`src/rtl/stack_pointers_if.sv`:
```
// Bus bundle for the dual stack-pointer block: CPU data/strobe inputs plus
// read-back and stack-address outputs. The block itself takes the slave view.
interface stack_pointers_if;
  logic [7:0] d_in;
  logic       n_load_0, n_load_1;
  logic       up_0, up_1, down_0, down_1;
  logic       n_oe_d_0, n_oe_d_1;
  logic       n_oe_ia_0, n_oe_ia_1;
  logic [7:0] d_out;
  logic       d_out_en;
  logic [7:0] ia;
  logic       ia_en;
  logic       err_0, err_1;

  modport master (
    output d_in, n_load_0, n_load_1, up_0, up_1, down_0, down_1,
           n_oe_d_0, n_oe_d_1, n_oe_ia_0, n_oe_ia_1,
    input  d_out, d_out_en, ia, ia_en, err_0, err_1
  );

  modport slave (
    input  d_in, n_load_0, n_load_1, up_0, up_1, down_0, down_1,
           n_oe_d_0, n_oe_d_1, n_oe_ia_0, n_oe_ia_1,
    output d_out, d_out_en, ia, ia_en, err_0, err_1
  );
endinterface

```
`src/rtl/stack_pointers.sv`:
```
// Two independent 8-bit stack pointers driven by synchronised active-low strobes.
// Define STACK_SP_BOUNDS_EN to saturate at 0x00/0xFF with sticky error flags instead of wrapping.
module stack_pointers (
  input  logic             clk,
  input  logic             rst,
  stack_pointers_if.slave  bus
);

  // Strobe bit layout per pointer i: [3i] load, [3i+1] up, [3i+2] down (all active-low).
  logic [5:0] w_strobeRaw;
  logic [5:0] w_release;
  logic [1:0] w_nLoadRaw;

  logic [5:0] r_sync1;
  logic [5:0] r_sync2;
  logic [5:0] r_prev;
  logic [1:0] r_blankCnt;
  logic [7:0] r_sp   [2];
  logic [7:0] r_hold [2];
`ifdef STACK_SP_BOUNDS_EN
  logic [1:0] r_err;
`endif

  assign w_strobeRaw = {bus.down_1, bus.up_1, bus.n_load_1,
                        bus.down_0, bus.up_0, bus.n_load_0};
  assign w_nLoadRaw  = {bus.n_load_1, bus.n_load_0};
  assign w_release   = r_sync2 & ~r_prev;

  // The synchroniser is held idle for two cycles after reset so a strobe that
  // was already low during reset cannot produce a spurious release.
  always_ff @(posedge clk or posedge rst) begin
    if (rst) begin
      r_sync1    <= '1;
      r_sync2    <= '1;
      r_prev     <= '1;
      r_blankCnt <= 2'd2;
      for (int i = 0; i < 2; i++) begin
        r_sp[i]   <= 8'h00;
        r_hold[i] <= 8'h00;
      end
`ifdef STACK_SP_BOUNDS_EN
      r_err <= 2'b00;
`endif
    end else begin
      r_sync1 <= (r_blankCnt != 2'd0) ? '1 : w_strobeRaw;
      r_sync2 <= r_sync1;
      r_prev  <= r_sync2;
      if (r_blankCnt != 2'd0)
        r_blankCnt <= r_blankCnt - 2'd1;

      for (int i = 0; i < 2; i++) begin
        if (!w_nLoadRaw[i])
          r_hold[i] <= bus.d_in;

        if (w_release[3*i]) begin
          r_sp[i] <= r_hold[i];
`ifdef STACK_SP_BOUNDS_EN
          r_err[i] <= 1'b0;
`endif
        end else if (w_release[3*i+1] && !w_release[3*i+2]) begin
`ifdef STACK_SP_BOUNDS_EN
          if (r_sp[i] == 8'hFF)
            r_err[i] <= 1'b1;
          else
            r_sp[i] <= r_sp[i] + 8'd1;
`else
          r_sp[i] <= r_sp[i] + 8'd1;
`endif
        end else if (w_release[3*i+2] && !w_release[3*i+1]) begin
`ifdef STACK_SP_BOUNDS_EN
          if (r_sp[i] == 8'h00)
            r_err[i] <= 1'b1;
          else
            r_sp[i] <= r_sp[i] - 8'd1;
`else
          r_sp[i] <= r_sp[i] - 8'd1;
`endif
        end
      end
    end
  end

  // SP0 wins when both enables of a bus are asserted.
  assign bus.d_out    = !bus.n_oe_d_0  ? r_sp[0] : (!bus.n_oe_d_1  ? r_sp[1] : 8'h00);
  assign bus.d_out_en = ~(bus.n_oe_d_0 & bus.n_oe_d_1);
  assign bus.ia       = !bus.n_oe_ia_0 ? r_sp[0] : (!bus.n_oe_ia_1 ? r_sp[1] : 8'h00);
  assign bus.ia_en    = ~(bus.n_oe_ia_0 & bus.n_oe_ia_1);

`ifdef STACK_SP_BOUNDS_EN
  assign bus.err_0 = r_err[0];
  assign bus.err_1 = r_err[1];
`else
  assign bus.err_0 = 1'b0;
  assign bus.err_1 = 1'b0;
`endif

endmodule

```
`src/flat_wrapper.sv`:
```
// flat-port wrapper written by rule: the top's interface ports become plain ports
module stack_pointers_flat 
  (clk, rst, bus_d_in, bus_n_load_0, bus_n_load_1, bus_up_0, bus_up_1, bus_down_0, bus_down_1, bus_n_oe_d_0, bus_n_oe_d_1, bus_n_oe_ia_0, bus_n_oe_ia_1, bus_d_out, bus_d_out_en, bus_ia, bus_ia_en, bus_err_0, bus_err_1);
  stack_pointers_if bus_i ();
  input  logic clk;
  input  logic rst;
  input wire logic [$bits(bus_i.d_in)-1:0] bus_d_in;
  input wire logic [$bits(bus_i.n_load_0)-1:0] bus_n_load_0;
  input wire logic [$bits(bus_i.n_load_1)-1:0] bus_n_load_1;
  input wire logic [$bits(bus_i.up_0)-1:0] bus_up_0;
  input wire logic [$bits(bus_i.up_1)-1:0] bus_up_1;
  input wire logic [$bits(bus_i.down_0)-1:0] bus_down_0;
  input wire logic [$bits(bus_i.down_1)-1:0] bus_down_1;
  input wire logic [$bits(bus_i.n_oe_d_0)-1:0] bus_n_oe_d_0;
  input wire logic [$bits(bus_i.n_oe_d_1)-1:0] bus_n_oe_d_1;
  input wire logic [$bits(bus_i.n_oe_ia_0)-1:0] bus_n_oe_ia_0;
  input wire logic [$bits(bus_i.n_oe_ia_1)-1:0] bus_n_oe_ia_1;
  output wire logic [$bits(bus_i.d_out)-1:0] bus_d_out;
  output wire logic [$bits(bus_i.d_out_en)-1:0] bus_d_out_en;
  output wire logic [$bits(bus_i.ia)-1:0] bus_ia;
  output wire logic [$bits(bus_i.ia_en)-1:0] bus_ia_en;
  output wire logic [$bits(bus_i.err_0)-1:0] bus_err_0;
  output wire logic [$bits(bus_i.err_1)-1:0] bus_err_1;
  assign bus_i.d_in = bus_d_in;
  assign bus_i.n_load_0 = bus_n_load_0;
  assign bus_i.n_load_1 = bus_n_load_1;
  assign bus_i.up_0 = bus_up_0;
  assign bus_i.up_1 = bus_up_1;
  assign bus_i.down_0 = bus_down_0;
  assign bus_i.down_1 = bus_down_1;
  assign bus_i.n_oe_d_0 = bus_n_oe_d_0;
  assign bus_i.n_oe_d_1 = bus_n_oe_d_1;
  assign bus_i.n_oe_ia_0 = bus_n_oe_ia_0;
  assign bus_i.n_oe_ia_1 = bus_n_oe_ia_1;
  assign bus_d_out = bus_i.d_out;
  assign bus_d_out_en = bus_i.d_out_en;
  assign bus_ia = bus_i.ia;
  assign bus_ia_en = bus_i.ia_en;
  assign bus_err_0 = bus_i.err_0;
  assign bus_err_1 = bus_i.err_1;
  stack_pointers u_core (.clk(clk), .rst(rst), .bus(bus_i));
endmodule
```
`config.mk`:
```
export PLATFORM = asap7
export DESIGN_NAME = stack_pointers_flat
export DESIGN_NICKNAME = d
export VERILOG_FILES = /design/src/rtl/stack_pointers_if.sv /design/src/rtl/stack_pointers.sv /design/src/flat_wrapper.sv
export SDC_FILE = /design/constraint.sdc
export NUM_CORES = 1
export LEC_CHECK = 0
export BUFFER_PORTS_ARGS = -buffer_cell BUFx2_ASAP7_75t_R
export CORE_UTILIZATION = 59
export CORNER = BC
export CTS_CLUSTER_SIZE = 40
export DETAILED_ROUTE_END_ITERATION = 10
export PLACE_DENSITY = 0.91
export SETUP_SLACK_MARGIN = 50.0
export SKIP_LAST_GASP = 1
export SLEW_MARGIN = 20
export SYNTH_ARGS = -nofsm -noshare
export SYNTH_HDL_FRONTEND = slang
export SYNTH_SLANG_ARGS = --single-unit
```
`constraint.sdc`:
```
# times in ps, capacitances in fF
create_clock -name clk -period 280 [get_ports clk]
set_input_delay 56 -clock clk [delete_from_list [all_inputs] [get_ports clk]]
set_output_delay 56 -clock clk [all_outputs]
set_load 1 [all_outputs]
```
== Word-level counts from Yosys, hierarchy flattened ==
Cells that the tools add are included.

* Multipliers: 0
* Divide/modulo/power cells: 0
* Equality and inequality tests: 0
* Order comparisons: 0
* Mux-type cells: 11
* Shift-type cells: 0
* Reduce and logical (&&, ||, !) cells: 11
* Bitwise operators: 6
* Add/sub/neg operators: 5

{| class="wikitable"
|+ Operators by type and width
! cell !! count
|-
| $mux W8 || 10
|-
| $add A8 B1 Y8 const B || 2
|-
| $sub A8 B1 Y8 const B || 2
|-
| $and A6 B6 Y6 || 1
|-
| $mux W6 || 1
|-
| $not A6 Y6 || 1
|-
| $reduce_bool A3 Y1 || 2
|-
| $logic_and A1 B1 Y1 || 4
|-
| $logic_not A1 Y1 || 4
|-
| $and A1 B1 Y1 || 2
|-
| $not A1 Y1 || 2
|-
| $reduce_bool A2 Y1 || 1
|-
| $sub A2 B1 Y2 const B || 1
|}

* Output and inout bits: 20
* Input bits: 20
* Memories kept: 0
* Word-level logic and storage cells: 41
* RAM bits: 0
* ROM bits: 0
* Flip-flop bits (word level): 52
* Bits in latches: 0

== Logic depth before layout (Yosys ltp) ==
Gate-level depths: netlist (run 1).

* Word-level depth: 7
* Depth in mapped cells: 11
* Mapped depth without buffers: 10

== Least setup slack after synthesis (run 1) ==
OpenSTA, ideal clock, no wires.

* Path type: register -> register
* Start: register u_core.r_sync2[2]
* End: register u_core.r_sp[14] in the netlist's numbering
* Required time: 265.3 ps
* Setup time: 14.7 ps
* Path buffers: 1
* Slack: 34.5 ps
* Arrival time: 230.9 ps
* Clock period less this slack: 245.5 ps
* Cell stages (with the launch flop): 12
* Cell sequence: DFFASRHQNx1 -> INVx4 -> AO211x2 -> INVx4 -> BUFx12f -> FAx1 -> INVx1 -> OR4x1 -> OR3x1 -> AO21x2 -> XNOR2x1 -> AO21x2

* Longest elaborated chain between the ends: 5
* Elaborated cells on any way between the ends: 7
* Classes of those cells: mux (2); bitwise (1); reduce/logical (4)

{| class="wikitable"
|+ RTL lines
! element !! RTL line !! source
|-
| start, declared || stack_pointers.sv:15 || <nowiki>logic [5:0] r_sync2;</nowiki>
|-
| start signal, assigned || stack_pointers.sv:46 || <nowiki>r_sync2 <= r_sync1;</nowiki>
|-
| $and A6 B6 Y6 (*) || stack_pointers.sv:27 || <nowiki>assign w_release = r_sync2 & ~r_prev;</nowiki>
|-
| $logic_not A1 Y1 || stack_pointers.sv:60 || <nowiki>end else if (w_release[3*i+1] && !w_release[3*i+2]) begin</nowiki>
|-
| $logic_and A1 B1 Y1 || stack_pointers.sv:60 ||
|-
| $mux W8 || stack_pointers.sv:60 ||
|-
| $mux W8 || stack_pointers.sv:55 || <nowiki>if (w_release[3*i]) begin</nowiki>
|-
| end signal, assigned by index || stack_pointers.sv:56 || <nowiki>r_sp[i] <= r_hold[i];</nowiki>
|-
| end signal, assigned by index || stack_pointers.sv:67 || <nowiki>r_sp[i] <= r_sp[i] + 8'd1;</nowiki>
|-
| end signal, assigned by index || stack_pointers.sv:76 || <nowiki>r_sp[i] <= r_sp[i] - 8'd1;</nowiki>
|-
| end, declared || stack_pointers.sv:18 || <nowiki>logic [7:0] r_sp [2];</nowiki>
|}

Every way passes the cells marked *; elsewhere a longest branch is shown, timed or not.
A chain may end at the register's enable or synchronous reset.

== Worst setup path after layout (run 1) ==
Same ends and word-level chain as after synthesis.

==> report_table.html, run 1 <==
<table>
<tr><th>Metric</th><th>Value</th></tr>
<tr><th colspan="2">STA</th></tr>
<tr><td>Worst Tran Pin Value</td><td>around 120 ps</td></tr>
<tr><td>Minimum clock period</td><td>approximately 240 ps</td></tr>
<tr><td>Rel. slew slack</td><td>62.9%</td></tr>
<tr><td>Crit share post-route</td><td>~85%</td></tr>
<tr><td>Skew final</td><td>approximately 5.3 ps</td></tr>
<tr><td>Slew Limit Fails</td><td>0</td></tr>
<tr><td>Setup TNS</td><td>0 ps</td></tr>
<tr><td>Post-route setup slack</td><td>around 43 ps</td></tr>
<tr><td>Hold Fails Final Rpt</td><td>0</td></tr>
<tr><td>Setup repair after global routing missed its margin</td><td>yes</td></tr>
<tr><td>Count of endpoints failing setup in the final report</td><td>0</td></tr>
<tr><td>Peak clock frequency supported by timing</td><td>about 4.2 GHz</td></tr>
<tr><th colspan="2">Flow run</th></tr>
<tr><td>Max cap viols</td><td>0</td></tr>
<tr><th colspan="2">CTS</th></tr>
<tr><td>TritonCTS clock tree</td><td>built</td></tr>
<tr><td>H-tree levels</td><td>2</td></tr>
<tr><td>Number of hold-repair buffers added at the cts stage</td><td>0</td></tr>
<tr><td>Clock Tree Root</td><td>BUFx2</td></tr>
<tr><td>Source-to-sink clock delay at the later pin of the worst-skew pair</td><td>43 ps</td></tr>
<tr><td>Maximum clock insertion buffer count</td><td>2</td></tr>
<tr><td>Sinks on the clock net</td><td>52</td></tr>
<tr><td>Clock Pin Slew Worst Setup and Hold Paths</td><td>around 35 ps</td></tr>
<tr><td>Clock buffer count from CTS</td><td>5</td></tr>
<tr><th colspan="2">Critical path</th></tr>
<tr><td>Critical path peak fanout</td><td>3</td></tr>
<tr><td>FF-to-FF Start</td><td>u_core.r_sync2[2]</td></tr>
<tr><td>Category of the critical setup timing path</td><td>flip-flop to flip-flop</td></tr>
<tr><td>Reg2reg path depth</td><td>10</td></tr>
<tr><td>Crit path max-delay family</td><td>compound AO/OA/AOI/OAI gates</td></tr>
<tr><td>Kind of capture point of the worst setup path</td><td>flip-flop</td></tr>
<tr><td>Largest stage delay on the critical path</td><td>54 ps</td></tr>
<tr><td>Critical path depth</td><td>10</td></tr>
<tr><td>Startpoint type of the worst setup path</td><td>flip-flop</td></tr>
<tr><td>First element of the critical path</td><td>u_core.r_sync2[2]</td></tr>
<tr><td>Crit path cell chain</td><td>INVx4, AO211x2, INVx4, FAx1, INVx1, OR4x1, OR3x1, AO21x2, XNOR2x1, AO21x2</td></tr>
<tr><td>Data arrival time of the worst path</td><td>between 200 and 300 ps</td></tr>
<tr><td>Critical-path top delay cell</td><td>DFFASRHQNx1</td></tr>
<tr><td>Worst endpoint required time</td><td>around 310 ps</td></tr>
<tr><td>Bufs and invs on worst path</td><td>3</td></tr>
<tr><th colspan="2">Routing</th></tr>
<tr><td># DRC</td><td>0</td></tr>
<tr><td>M2 layer wirelength in the final routing</td><td>between 200 and 300 µm</td></tr>
<tr><td>Drt wl/cell</td><td>between 1.5 and 2 µm</td></tr>
<tr><td>Number of detailed-routing iterations run before antenna repair</td><td>4</td></tr>
<tr><td>Sum of M4 wire segment lengths after detailed routing</td><td>82 µm</td></tr>
<tr><td>Routed WL</td><td>~730 µm</td></tr>
<tr><td>Iteration-0 DRC Markers</td><td>around 120</td></tr>
<tr><td>Via/cell ratio</td><td>6.42</td></tr>
<tr><td>Vias post-DR</td><td>about 2900</td></tr>
<tr><td>Count of antenna-violating nets left after detailed routing</td><td>0</td></tr>
<tr><td>Total M3 wirelength after detailed routing</td><td>about 380 µm</td></tr>
<tr><th colspan="2">Die</th></tr>
<tr><td>Floorplan row count</td><td>31</td></tr>
<tr><td>Die Width</td><td>approximately 11 µm</td></tr>
<tr><td>Die footprint</td><td>about 110 µm²</td></tr>
<tr><td>Vertical extent of the die</td><td>10.6 µm</td></tr>
<tr><td>Num ports</td><td>40</td></tr>
<tr><td>Initial core utilization</td><td>61.1%</td></tr>
<tr><td>Core region area</td><td>between 70 and 80 µm²</td></tr>
<tr><th colspan="2">Logic synthesis</th></tr>
<tr><td>Cell variety after synth</td><td>38</td></tr>
<tr><td>Leading register cell type out of synthesis</td><td>DFFASRHQNx1</td></tr>
<tr><td>Share of async-settable or async-resettable flops after synthesis</td><td>100%</td></tr>
<tr><td>Number of instances in the synthesized netlist</td><td>between 300 and 400</td></tr>
<tr><td>Syn avg cell area</td><td>about 0.14 µm²</td></tr>
<tr><td>Warnings, synthesis</td><td>1</td></tr>
<tr><td>Register area share after synthesis</td><td>about 45%</td></tr>
<tr><td>Synthesis-stage register bit count</td><td>between 50 and 60</td></tr>
<tr><td>Cell area after synthesis</td><td>approximately 44 µm²</td></tr>
<tr><th colspan="2">Final layout</th></tr>
<tr><td>Sequential cell area</td><td>19.7 µm²</td></tr>
<tr><td>Fraction of final layout cells with drive strength greater than 1</td><td>around 29%</td></tr>
<tr><td>Net total in the final layout</td><td>approximately 400</td></tr>
<tr><td>Filler Cells Inserted</td><td>~350</td></tr>
<tr><td>Layout-stage area growth over the synthesis result</td><td>15.7%</td></tr>
<tr><td>Fraction of the core area covered by cells at the end of the flow</td><td>a little over two thirds</td></tr>
<tr><td>Area occupied by multi-input gates</td><td>around 21 µm²</td></tr>
<tr><td>Most frequent cells in the layout</td><td>DFFASRHQNx1, TIEHIx1, BUFx2</td></tr>
<tr><td>Antenna cells</td><td>0</td></tr>
<tr><th colspan="2">Placed design</th></tr>
<tr><td>Routability congestion estimate</td><td>0.630</td></tr>
<tr><td>Placed wire-length estimate</td><td>between 500 and 600 µm</td></tr>
<tr><td>Number of buffer cells added on primary ports</td><td>37</td></tr>
<tr><td>Post-Place Setup Slack</td><td>between 20 and 30 ps</td></tr>
<tr><th colspan="2">Pwr</th></tr>
<tr><td>Final Power</td><td>~0.83 mW</td></tr>
<tr><td>Power density cells</td><td>approximately 16000 mW/mm²</td></tr>
<tr><td>Portion of total power attributed to the clock network</td><td>around 17%</td></tr>
<tr><td>Switch share</td><td>38.3%</td></tr>
<tr><td>Internal Power</td><td>roughly 0.51 mW</td></tr>
<tr><td>IR drop worst, VDD</td><td>roughly 4700 µV</td></tr>
<tr><td>Sequential power share</td><td>between 40% and 50%</td></tr>
<tr><td>Sw power</td><td>~0.32 mW</td></tr>
<tr><td>Static power due to leakage</td><td>between 20 and 25 nW</td></tr>
<tr><td>Power share of the combinational group</td><td>between 30% and 40%</td></tr>
<tr><th colspan="2">GRT</th></tr>
<tr><td>Largest net degree at the start of global routing</td><td>45</td></tr>
<tr><td>Sum of overflow across all layers after global routing</td><td>0</td></tr>
<tr><td>Vias in the first global route</td><td>around 2700</td></tr>
<tr><td>GRT Overall Usage</td><td>a little over 8%</td></tr>
<tr><td>Wire length of the first global-routing pass</td><td>roughly 1.2 mm</td></tr>
<tr><th colspan="2">Run status</th></tr>
<tr><td>Result of the run</td><td>finished clean</td></tr>
<tr><th colspan="2">Worst hold path</th></tr>
<tr><td>Worst min-delay path category</td><td>input port to asynchronous set/reset pin</td></tr>
</table>
-- final timing paths --
path | to | slack, ps
max | u_core.r_sp[14] | 43
min | u_core.r_sp[15] | 20
max reg2reg | u_core.r_sp[14] | 43
min reg2reg | u_core.r_sync2[3] | 28
max in group asynchronous | u_core.r_sync1[3] | 163
min in group clk | u_core.r_sync1[1] | 23
-- layer usage --
layer	up-vias	track usage, %	share of wire (%)
M1	1110	-	-
M3	191	17.2	51
M7	-	0	0
M6	0	0	0
M4	9	2.47	11
M2	1594	19.2	36
M5	0	1.32	1.2
-- synthesized netlist by cell type (all sizes together), types with 4 or more instances --
cell	instances	area [µm²]
DFFASRHQN	52	19.7
INV	34	1.66
NAND2	30	2.62
OR3	30	2.73
AO21	21	1.87
BUF	19	1.57
NOR2	18	1.63
OA21	18	1.84
OAI21	16	1.87
XNOR2	12	1.97
OR4	10	1.05
OR2	7	0.612
AND3	5	0.437
AND2	4	0.350
XOR2	4	0.642
-- worst register-to-register path, stage delays in order (launching register included) --
cell	delay, ps
DFFASRHQNx1	54
INVx4	8
AO211x2	25
INVx4	7
FAx1	23
INVx1	19
OR4x1	27
OR3x1	20
AO21x2	19
XNOR2x1	9
AO21x2	16
-- final cells by class --
type | instances | share of cell area (%)
inverters | 34 | 3.29
well taps | 62 | 3.58
tie cells | 54 | 4.68
clock buffers | 6 | 1.07
multi-input cells | 195 | 40.8
flip-flops and latches | 52 | 39.0
repair buffers | 47 | 7.19
clock inverters | 2 | 0.346
-- power by group through the flow --
| stage | sequential (mW) | combinational (mW) | clock [mW] |
|---|---|---|---|
| 6_report | 0.372 | 0.320 | 0.139 |
| 3_5_place_dp | 0.379 | 0.306 | 0 |
| 4_1_cts | 0.372 | 0.319 | 0.140 |
| 5_1_grt | 0.377 | 0.334 | 0.147 |
| 2_1_floorplan | 0.339 | 0.301 | 0 |
| 3_3_place_gp | 0.378 | 0.302 | 0 |
-- flip-flops by register name, summed over array words and instances (netlist names) --
signal,count
u_core.r_sp,16
u_core.r_sync1,6
u_core.r_prev,6
u_core.r_hold,16
u_core.r_sync2,6
u_core.r_blankCnt,2
-- cells by family (layout without fill, tap and decap cells) --
family | Yosys count | after routing | share of synthesized area (%)
AO/OA/AOI/OAI | 68 | 68 | 17.5
XOR/XNOR | 16 | 16 | 5.98
adder cells (fa/ha/maj) | 2 | 2 | 0.935
buffers and inverters | 53 | 89 | 7.41
flip-flops | 52 | 52 | 45.1
other | 2 | 54 | 0.200
AND/OR/NAND/NOR | 109 | 109 | 22.9
-- through the flow --
stage               std cells  instance area (µm²)  hold WS [ps]
floorplan                 354                 45.9          30.8
detailed placement        435                 49.0          31.3
finish                    452                 50.5          20.5
CTS                       451                 50.4          22.3
global placement          435                 49.0          30.9
global route              452                 50.5          20.1
-- repair_timing --
action	CTS	global route
endpoints found under the setup margin	6	4
pin swaps	3	4
gates resized for setup	0	0
setup buffers	8	1
(Power assumes the default switching activity.)
==> inputs of run 2 (changes only) <==
Settings changed: CORE_UTILIZATION 59 to 53, PLACE_DENSITY 0.91 to 0.87.
Clock period 280 ps to 205 ps, I/O delays scaled along.
==> report_table.html, run 2 (same netlist as run 1, synthesis figures left out) <==
<table>
<tr><th>Metric</th><th>Value</th></tr>
<tr><th colspan="2">Critical path</th></tr>
<tr><td>Category of the critical setup timing path</td><td>flip-flop to flip-flop</td></tr>
<tr><td>Data arrival time of the worst path</td><td>about 270 ps</td></tr>
<tr><td>Startpoint type of the worst setup path</td><td>flip-flop</td></tr>
<tr><td>Critical register-to-register path endpoint</td><td>u_core.r_sp[14]</td></tr>
<tr><td>Worst endpoint required time</td><td>238 ps</td></tr>
<tr><td>Setup slack of the most critical reg-to-reg path</td><td>-28 ps</td></tr>
<tr><td>First element of the critical path</td><td>u_core.r_sync2[2]</td></tr>
<tr><td>Critical path peak fanout</td><td>3</td></tr>
<tr><td>Reg2reg path depth</td><td>10</td></tr>
<tr><td>Kind of capture point of the worst setup path</td><td>flip-flop</td></tr>
<tr><td>FF-to-FF Start</td><td>u_core.r_sync2[2]</td></tr>
<tr><th colspan="2">GRT</th></tr>
<tr><td>Sum of overflow across all layers after global routing</td><td>0</td></tr>
<tr><td>Wire length of the first global-routing pass</td><td>1.37 mm</td></tr>
<tr><td>GRT Overall Usage</td><td>between 8 and 9%</td></tr>
<tr><td>Largest net degree at the start of global routing</td><td>53</td></tr>
<tr><td>Vias in the first global route</td><td>about 3000</td></tr>
<tr><th colspan="2">STA</th></tr>
<tr><td>Skew final</td><td>4.46 ps</td></tr>
<tr><td>Post-route setup slack</td><td>-28.3 ps</td></tr>
<tr><td>Setup repair after global routing missed its margin</td><td>yes</td></tr>
<tr><td>Worst Tran Pin Value</td><td>around 85 ps</td></tr>
<tr><td>Crit share post-route</td><td>114%</td></tr>
<tr><td>Hold Fails Final Rpt</td><td>0</td></tr>
<tr><td>Rel. slew slack</td><td>73.3%</td></tr>
<tr><td>Count of endpoints failing setup in the final report</td><td>9</td></tr>
<tr><td>Slew Limit Fails</td><td>0</td></tr>
<tr><td>Peak clock frequency supported by timing</td><td>between 4 and 5 GHz</td></tr>
<tr><td>Minimum clock period</td><td>roughly 230 ps</td></tr>
<tr><th colspan="2">CTS</th></tr>
<tr><td>H-tree levels</td><td>2</td></tr>
<tr><td>Source-to-sink clock delay at the later pin of the worst-skew pair</td><td>44 ps</td></tr>
<tr><td>Clock buffer count from CTS</td><td>5</td></tr>
<tr><td>Maximum clock insertion buffer count</td><td>2</td></tr>
<tr><td>TritonCTS clock tree</td><td>built</td></tr>
<tr><td>Sinks on the clock net</td><td>52</td></tr>
<tr><td>Clock Tree Root</td><td>BUFx2</td></tr>
<tr><td>Clock Pin Slew Worst Setup and Hold Paths</td><td>between 30 and 40 ps</td></tr>
<tr><th colspan="2">Routing</th></tr>
<tr><td>Iteration-0 DRC Markers</td><td>69</td></tr>
<tr><td>Drt wl/cell</td><td>about 1.7 µm</td></tr>
<tr><td>Vias post-DR</td><td>3161</td></tr>
<tr><td>M2 layer wirelength in the final routing</td><td>282 µm</td></tr>
<tr><td># DRC</td><td>0</td></tr>
<tr><td>Via/cell ratio</td><td>about 6.4</td></tr>
<tr><td>Total M3 wirelength after detailed routing</td><td>between 400 and 500 µm</td></tr>
<tr><td>Number of detailed-routing iterations run before antenna repair</td><td>4</td></tr>
<tr><td>Routed WL</td><td>between 800 and 900 µm</td></tr>
<tr><td>Sum of M4 wire segment lengths after detailed routing</td><td>99 µm</td></tr>
<tr><td>Count of antenna-violating nets left after detailed routing</td><td>0</td></tr>
<tr><th colspan="2">Pwr</th></tr>
<tr><td>Internal Power</td><td>0.778 mW</td></tr>
<tr><td>Sequential power share</td><td>approximately 35%</td></tr>
<tr><td>Sw power</td><td>0.483 mW</td></tr>
<tr><td>Portion of total power attributed to the clock network</td><td>approximately 16%</td></tr>
<tr><td>Final Power</td><td>about 1.3 mW</td></tr>
<tr><td>Switch share</td><td>approximately two fifths</td></tr>
<tr><td>Power share of the combinational group</td><td>about 49%</td></tr>
<tr><td>Power density cells</td><td>roughly 23000 mW/mm²</td></tr>
<tr><td>Static power due to leakage</td><td>28.1 nW</td></tr>
<tr><td>IR drop worst, VDD</td><td>about 7600 µV</td></tr>
<tr><th colspan="2">Placed design</th></tr>
<tr><td>Number of buffer cells added on primary ports</td><td>37</td></tr>
<tr><td>Placed wire-length estimate</td><td>slightly below 600 µm</td></tr>
<tr><td>Routability congestion estimate</td><td>around 0.59</td></tr>
<tr><td>Placed Cells incl. Taps</td><td>around 460</td></tr>
<tr><td>Post-Place Setup Slack</td><td>-19.6 ps</td></tr>
<tr><th colspan="2">Die</th></tr>
<tr><td>Die footprint</td><td>~120 µm²</td></tr>
<tr><td>Initial core utilization</td><td>a little over half</td></tr>
<tr><td>Die Width</td><td>11.1 µm</td></tr>
<tr><td>Floorplan row count</td><td>33</td></tr>
<tr><td>Num ports</td><td>40</td></tr>
<tr><td>Core region area</td><td>80.4 µm²</td></tr>
<tr><td>Vertical extent of the die</td><td>11.1 µm</td></tr>
<tr><th colspan="2">Worst hold path</th></tr>
<tr><td>Number of cells on the worst hold path</td><td>2</td></tr>
<tr><td>Worst hold path startpoint</td><td>bus_up_0</td></tr>
<tr><td>Worst min-delay path category</td><td>input port to flip-flop</td></tr>
<tr><td>Hold Path End</td><td>u_core.r_sync1[1]</td></tr>
<tr><th colspan="2">Final layout</th></tr>
<tr><td>Sequential cell area</td><td>between 15 and 20 µm²</td></tr>
<tr><td>Fraction of final layout cells with drive strength greater than 1</td><td>between 30% and 40%</td></tr>
<tr><td>Filler Cells Inserted</td><td>around 410</td></tr>
<tr><td>Most frequent cells in the layout</td><td>BUFx3, DFFASRHQNx1, TIEHIx1</td></tr>
<tr><td>Antenna cells</td><td>0</td></tr>
<tr><td>Final standard cell count with taps included and fillers excluded</td><td>493</td></tr>
<tr><td>Layout-stage area growth over the synthesis result</td><td>25.5%</td></tr>
<tr><td>Fraction of the core area covered by cells at the end of the flow</td><td>68.2%</td></tr>
<tr><td>Largest registers in the final layout</td><td>u_core.r_hold (16), u_core.r_sp (16)</td></tr>
<tr><td>Net total in the final layout</td><td>448</td></tr>
<tr><td>Area occupied by multi-input gates</td><td>between 20 and 25 µm²</td></tr>
<tr><th colspan="2">Run status</th></tr>
<tr><td>Failing checks</td><td>negative setup slack</td></tr>
<tr><td>Result of the run</td><td>finished with violations</td></tr>
<tr><th colspan="2">Flow run</th></tr>
<tr><td>Max cap viols</td><td>0</td></tr>
</table>
==> run 2: changes by cell type in the layout (fill, tap and decap cells not counted), moves of 3 or more <==
cell / previous run / this run
BUFx3: 9 / 52
BUFx2: 42 / 32
BUFx6f: 1 / 4
INVx1: 30 / 27
INVx2: 0 / 3
==> run 2: power groups by stage <==
stage / Clock, mW / Combinational [mW] / Sequential [mW]
6_report: 0.195 / 0.619 / 0.447
5_1_grt: 0.207 / 0.643 / 0.451
4_1_cts: 0.196 / 0.607 / 0.446
3_5_place_dp: 0 / 0.523 / 0.469
3_3_place_gp: 0 / 0.516 / 0.467
2_1_floorplan: 0 / 0.410 / 0.463
==> run 2: through the flow <==
stage | hold slack [ps] | TNS, ps | cell area (µm²)
floorplan | 30.8 | -152 | 46.0
global placement | 30.9 | -59.0 | 51.2
detailed placement | 31.1 | -75.6 | 51.2
CTS | 5.10 | -133 | 54.2
global route | 2.04 | -282 | 54.8
finish | 5.63 | -168 | 54.8
==> run 2: worst max-delay path by stage <==
stage                                 end  slack [ps]  depth (start not counted)
final                     u_core.r_sp[14]         -28                         10
after global routing      u_core.r_sp[14]         -39                         10
after CTS                 u_core.r_sp[14]         -27                         10
after detailed placement  u_core.r_sp[14]         -20                         10
after global placement    u_core.r_sp[14]         -17                         10
after floorplan           u_core.r_sp[14]         -37                         11
==> run 2: area by class of cell <==
class / instances / area share (%)
timing repair buffer: 84 / 13.4
clock inverter: 3 / 0.957
sequential: 52 / 36.0
tie: 54 / 4.31
inverter: 34 / 3.11
multi-input combinational: 195 / 38.1
clock buffer: 5 / 0.665
tap: 66 / 3.51
==> run 2: timing repair <==
| action | in CTS | in global routing |
|---|---|---|
| gates resized for setup | 17 | 6 |
| hold buffers | 0 | 0 |
| setup buffers | 18 | 5 |
| pin swaps | 17 | 18 |
| endpoints found under the setup margin | 32 | 32 |
==> run 2: routing by layer <==
layer / vias to the layer above / part of all wire [%] / global-route usage [%]
M4: 23 / 12 / 2.04
M5: 0 / 2.1 / 1.54
M7: - / 0 / 0
M2: 1716 / 34 / 19.3
M6: 0 / 0 / 0
M3: 237 / 52 / 18.1
M1: 1185 / - / -
==> run 2: critical path, cell delays in order (launching register included) <==
cell and delay (ps):
DFFASRHQNx1 54, INVx4 8, AO211x2 24, INVx4 6
FAx1 22, INVx1 15, OR4x1 27, OR3x1 19
AO21x2 18, XNOR2x1 8, AO21x2 17
==> inputs of run 3 (changes only) <==
Settings changed: RECOVER_POWER from default to 100.
==> report_table.html, run 3 (same netlist as run 1, synthesis figures left out) <==
<table>
<tr><th>Metric</th><th>Value</th></tr>
<tr><th colspan="2">Pwr</th></tr>
<tr><td>Power density cells</td><td>about 23000 mW/mm²</td></tr>
<tr><td>Sw power</td><td>0.483 mW</td></tr>
<tr><td>Sequential power share</td><td>a little over a third</td></tr>
<tr><td>Portion of total power attributed to the clock network</td><td>roughly 16%</td></tr>
<tr><td>Power share of the combinational group</td><td>between 40% and 50%</td></tr>
<tr><td>Internal Power</td><td>around 0.78 mW</td></tr>
<tr><td>IR drop worst, VDD</td><td>approximately 7600 µV</td></tr>
<tr><td>Static power due to leakage</td><td>~28 nW</td></tr>
<tr><td>Switch share</td><td>38.3%</td></tr>
<tr><th colspan="2">Run status</th></tr>
<tr><td>Result of the run</td><td>finished with violations</td></tr>
<tr><td>Failing checks</td><td>negative setup slack</td></tr>
<tr><th colspan="2">Routing</th></tr>
<tr><td>Sum of M4 wire segment lengths after detailed routing</td><td>roughly 90 µm</td></tr>
<tr><td>Count of antenna-violating nets left after detailed routing</td><td>0</td></tr>
<tr><td>Drt wl/cell</td><td>1.68 µm</td></tr>
<tr><td>Total M3 wirelength after detailed routing</td><td>431 µm</td></tr>
<tr><td>Iteration-0 DRC Markers</td><td>71</td></tr>
<tr><td>Vias post-DR</td><td>between 3000 and 4000</td></tr>
<tr><td>Number of detailed-routing iterations run before antenna repair</td><td>4</td></tr>
<tr><td>M2 layer wirelength in the final routing</td><td>287 µm</td></tr>
<tr><td>Routed WL</td><td>a little over 800 µm</td></tr>
<tr><td>Via/cell ratio</td><td>around 6.4</td></tr>
<tr><td># DRC</td><td>0</td></tr>
<tr><th colspan="2">CTS</th></tr>
<tr><td>Clock buffer count from CTS</td><td>5</td></tr>
<tr><td>Clock Pin Slew Worst Setup and Hold Paths</td><td>40 ps</td></tr>
<tr><td>TritonCTS clock tree</td><td>built</td></tr>
<tr><td>H-tree levels</td><td>2</td></tr>
<tr><td>Maximum clock insertion buffer count</td><td>2</td></tr>
<tr><td>Sinks on the clock net</td><td>52</td></tr>
<tr><td>Source-to-sink clock delay at the later pin of the worst-skew pair</td><td>between 40 and 50 ps</td></tr>
<tr><td>Clock Tree Root</td><td>BUFx2</td></tr>
<tr><th colspan="2">GRT</th></tr>
<tr><td>Sum of overflow across all layers after global routing</td><td>0</td></tr>
<tr><td>GRT Overall Usage</td><td>~8.4%</td></tr>
<tr><td>Largest net degree at the start of global routing</td><td>53</td></tr>
<tr><td>Vias in the first global route</td><td>around 2900</td></tr>
<tr><td>Wire length of the first global-routing pass</td><td>1.37 mm</td></tr>
<tr><th colspan="2">STA</th></tr>
<tr><td>Slew Limit Fails</td><td>0</td></tr>
<tr><td>Minimum clock period</td><td>approximately 230 ps</td></tr>
<tr><td>Peak clock frequency supported by timing</td><td>approximately 4.3 GHz</td></tr>
<tr><td>Setup repair after global routing missed its margin</td><td>yes</td></tr>
<tr><td>Skew final</td><td>between 4 and 5 ps</td></tr>
<tr><td>Rel. slew slack</td><td>between 40% and 50%</td></tr>
<tr><td>Count of endpoints failing setup in the final report</td><td>9</td></tr>
<tr><td>Final worst hold slack</td><td>about 5.6 ps</td></tr>
<tr><td>Crit share post-route</td><td>114%</td></tr>
<tr><td>Worst Tran Pin Value</td><td>between 150 and 200 ps</td></tr>
<tr><td>Hold Fails Final Rpt</td><td>0</td></tr>
<tr><td>Post-route setup slack</td><td>-28.1 ps</td></tr>
<tr><th colspan="2">Flow run</th></tr>
<tr><td>Max cap viols</td><td>0</td></tr>
<tr><th colspan="2">Die</th></tr>
<tr><td>Die Width</td><td>between 10 and 15 µm</td></tr>
<tr><td>Vertical extent of the die</td><td>between 10 and 15 µm</td></tr>
<tr><td>Num ports</td><td>40</td></tr>
<tr><td>Core region area</td><td>about 80 µm²</td></tr>
<tr><td>Die footprint</td><td>between 100 and 150 µm²</td></tr>
<tr><td>Initial core utilization</td><td>roughly 54%</td></tr>
<tr><td>Floorplan row count</td><td>33</td></tr>
<tr><th colspan="2">Critical path</th></tr>
<tr><td>Startpoint type of the worst setup path</td><td>flip-flop</td></tr>
<tr><td>Data arrival time of the worst path</td><td>approximately 270 ps</td></tr>
<tr><td>Critical path peak fanout</td><td>3</td></tr>
<tr><td>Kind of capture point of the worst setup path</td><td>flip-flop</td></tr>
<tr><td>Worst endpoint required time</td><td>about 240 ps</td></tr>
<tr><td>Category of the critical setup timing path</td><td>flip-flop to flip-flop</td></tr>
<tr><th colspan="2">Final layout</th></tr>
<tr><td>Area occupied by multi-input gates</td><td>20.9 µm²</td></tr>
<tr><td>Antenna cells</td><td>0</td></tr>
<tr><td>Sequential cell area</td><td>approximately 20 µm²</td></tr>
<tr><td>Final standard cell count with taps included and fillers excluded</td><td>493</td></tr>
<tr><td>Filler Cells Inserted</td><td>just over 400</td></tr>
<tr><td>Net total in the final layout</td><td>between 400 and 500</td></tr>
<tr><td>Fraction of final layout cells with drive strength greater than 1</td><td>between 30% and 40%</td></tr>
<tr><td>Most frequent cells in the layout</td><td>DFFASRHQNx1, TIEHIx1, BUFx3</td></tr>
<tr><td>Layout-stage area growth over the synthesis result</td><td>25.3%</td></tr>
<tr><td>Largest registers in the final layout</td><td>u_core.r_hold (16), u_core.r_sp (16)</td></tr>
<tr><th colspan="2">Placed design</th></tr>
<tr><td>Placed Cells incl. Taps</td><td>462</td></tr>
<tr><td>Routability congestion estimate</td><td>around 0.6</td></tr>
<tr><td>Number of buffer cells added on primary ports</td><td>37</td></tr>
<tr><td>Placed wire-length estimate</td><td>roughly 590 µm</td></tr>
<tr><td>Post-Place Setup Slack</td><td>-19.6 ps</td></tr>
<tr><th colspan="2">Worst hold path</th></tr>
<tr><td>Worst min-delay path category</td><td>input port to flip-flop</td></tr>
</table>
run 3: cell types whose count changed in the layout (fill, tap and decap cells not counted):
cell and change:
BUFx2 +4, BUFx3 -3, BUFx6f -1
run 3: layout make-up:
type | instances | share of cell area, %
Clock buffer | 5 | 0.666
Clock inverter | 3 | 0.959
Inverter | 34 | 3.12
Multi-Input combinational cell | 195 | 38.1
Sequential cell | 52 | 36.0
Tap cell | 66 | 3.52
Tie cell | 54 | 4.32
Timing Repair Buffer | 84 | 13.2
run 3: metrics by stage:
step | TNS [ps] | power (mW) | area, µm² | util, %
after global routing | -280 | 1.30 | 54.7 | 68.1
final | -168 | 1.26 | 54.7 | 68.1
after detailed placement | -75.6 | 0.993 | 51.2 | 63.7
after global placement | -59.0 | 0.983 | 51.2 | 63.7
after floorplan | -152 | 0.873 | 46.0 | -
after CTS | -133 | 1.25 | 54.2 | 67.5
run 3: path summary, 6_finish.rpt:
| kind | slack, ps | end | depth (start not counted) | start |
|---|---|---|---|---|
| setup reg to reg | -28 | u_core.r_sp[14] | 10 | u_core.r_sync2[2] |
| hold / removal | 6 | u_core.r_sync1[1] | 2 | bus_up_0 |
| hold reg to reg | 32 | u_core.r_sync2[3] | 1 | u_core.r_sync1[3] |
| min in group asynchronous | 45 | u_core.r_hold[10] | 3 | rst |
| max in group asynchronous | 84 | u_core.r_prev[3] | 3 | rst |
| setup / recovery | -28 | u_core.r_sp[14] | 10 | u_core.r_sync2[2] |
run 3: power groups by stage:
stage          registers [mW]  logic (mW)  clock network [mW]
2_1_floorplan           0.463       0.410                   0
3_3_place_gp            0.467       0.516                   0
3_5_place_dp            0.469       0.523                   0
4_1_cts                 0.446       0.607               0.196
5_1_grt                 0.452       0.642               0.207
6_report                0.447       0.618               0.195
run 3: repair_timing:
action                                  in CTS  in global routing
gates resized for setup                     17                  6
hold endpoints to repair                     0                  0
hold buffers                                 0                  0
endpoints found under the setup margin      32                 32
pin swaps                                   17                 18
setup buffers                               18                  5
run 3: layer usage:
layer	part of all wire, %	GRT usage, %	vias to the layer above
M1	-	-	1185
M2	35	19.3	1735
M3	52	18.1	205
M4	11	2.04	23
M5	2.2	1.54	0
M6	0	0	0
M7	0	0	-
run 3: critical path: stages, from the launching register on:
cell and delay, ps:
DFFASRHQNx1 54, INVx4 8, AO211x2 24, INVx4 6, FAx1 22, INVx1 15
OR4x1 27, OR3x1 19, AO21x2 18, XNOR2x1 8, AO21x2 17
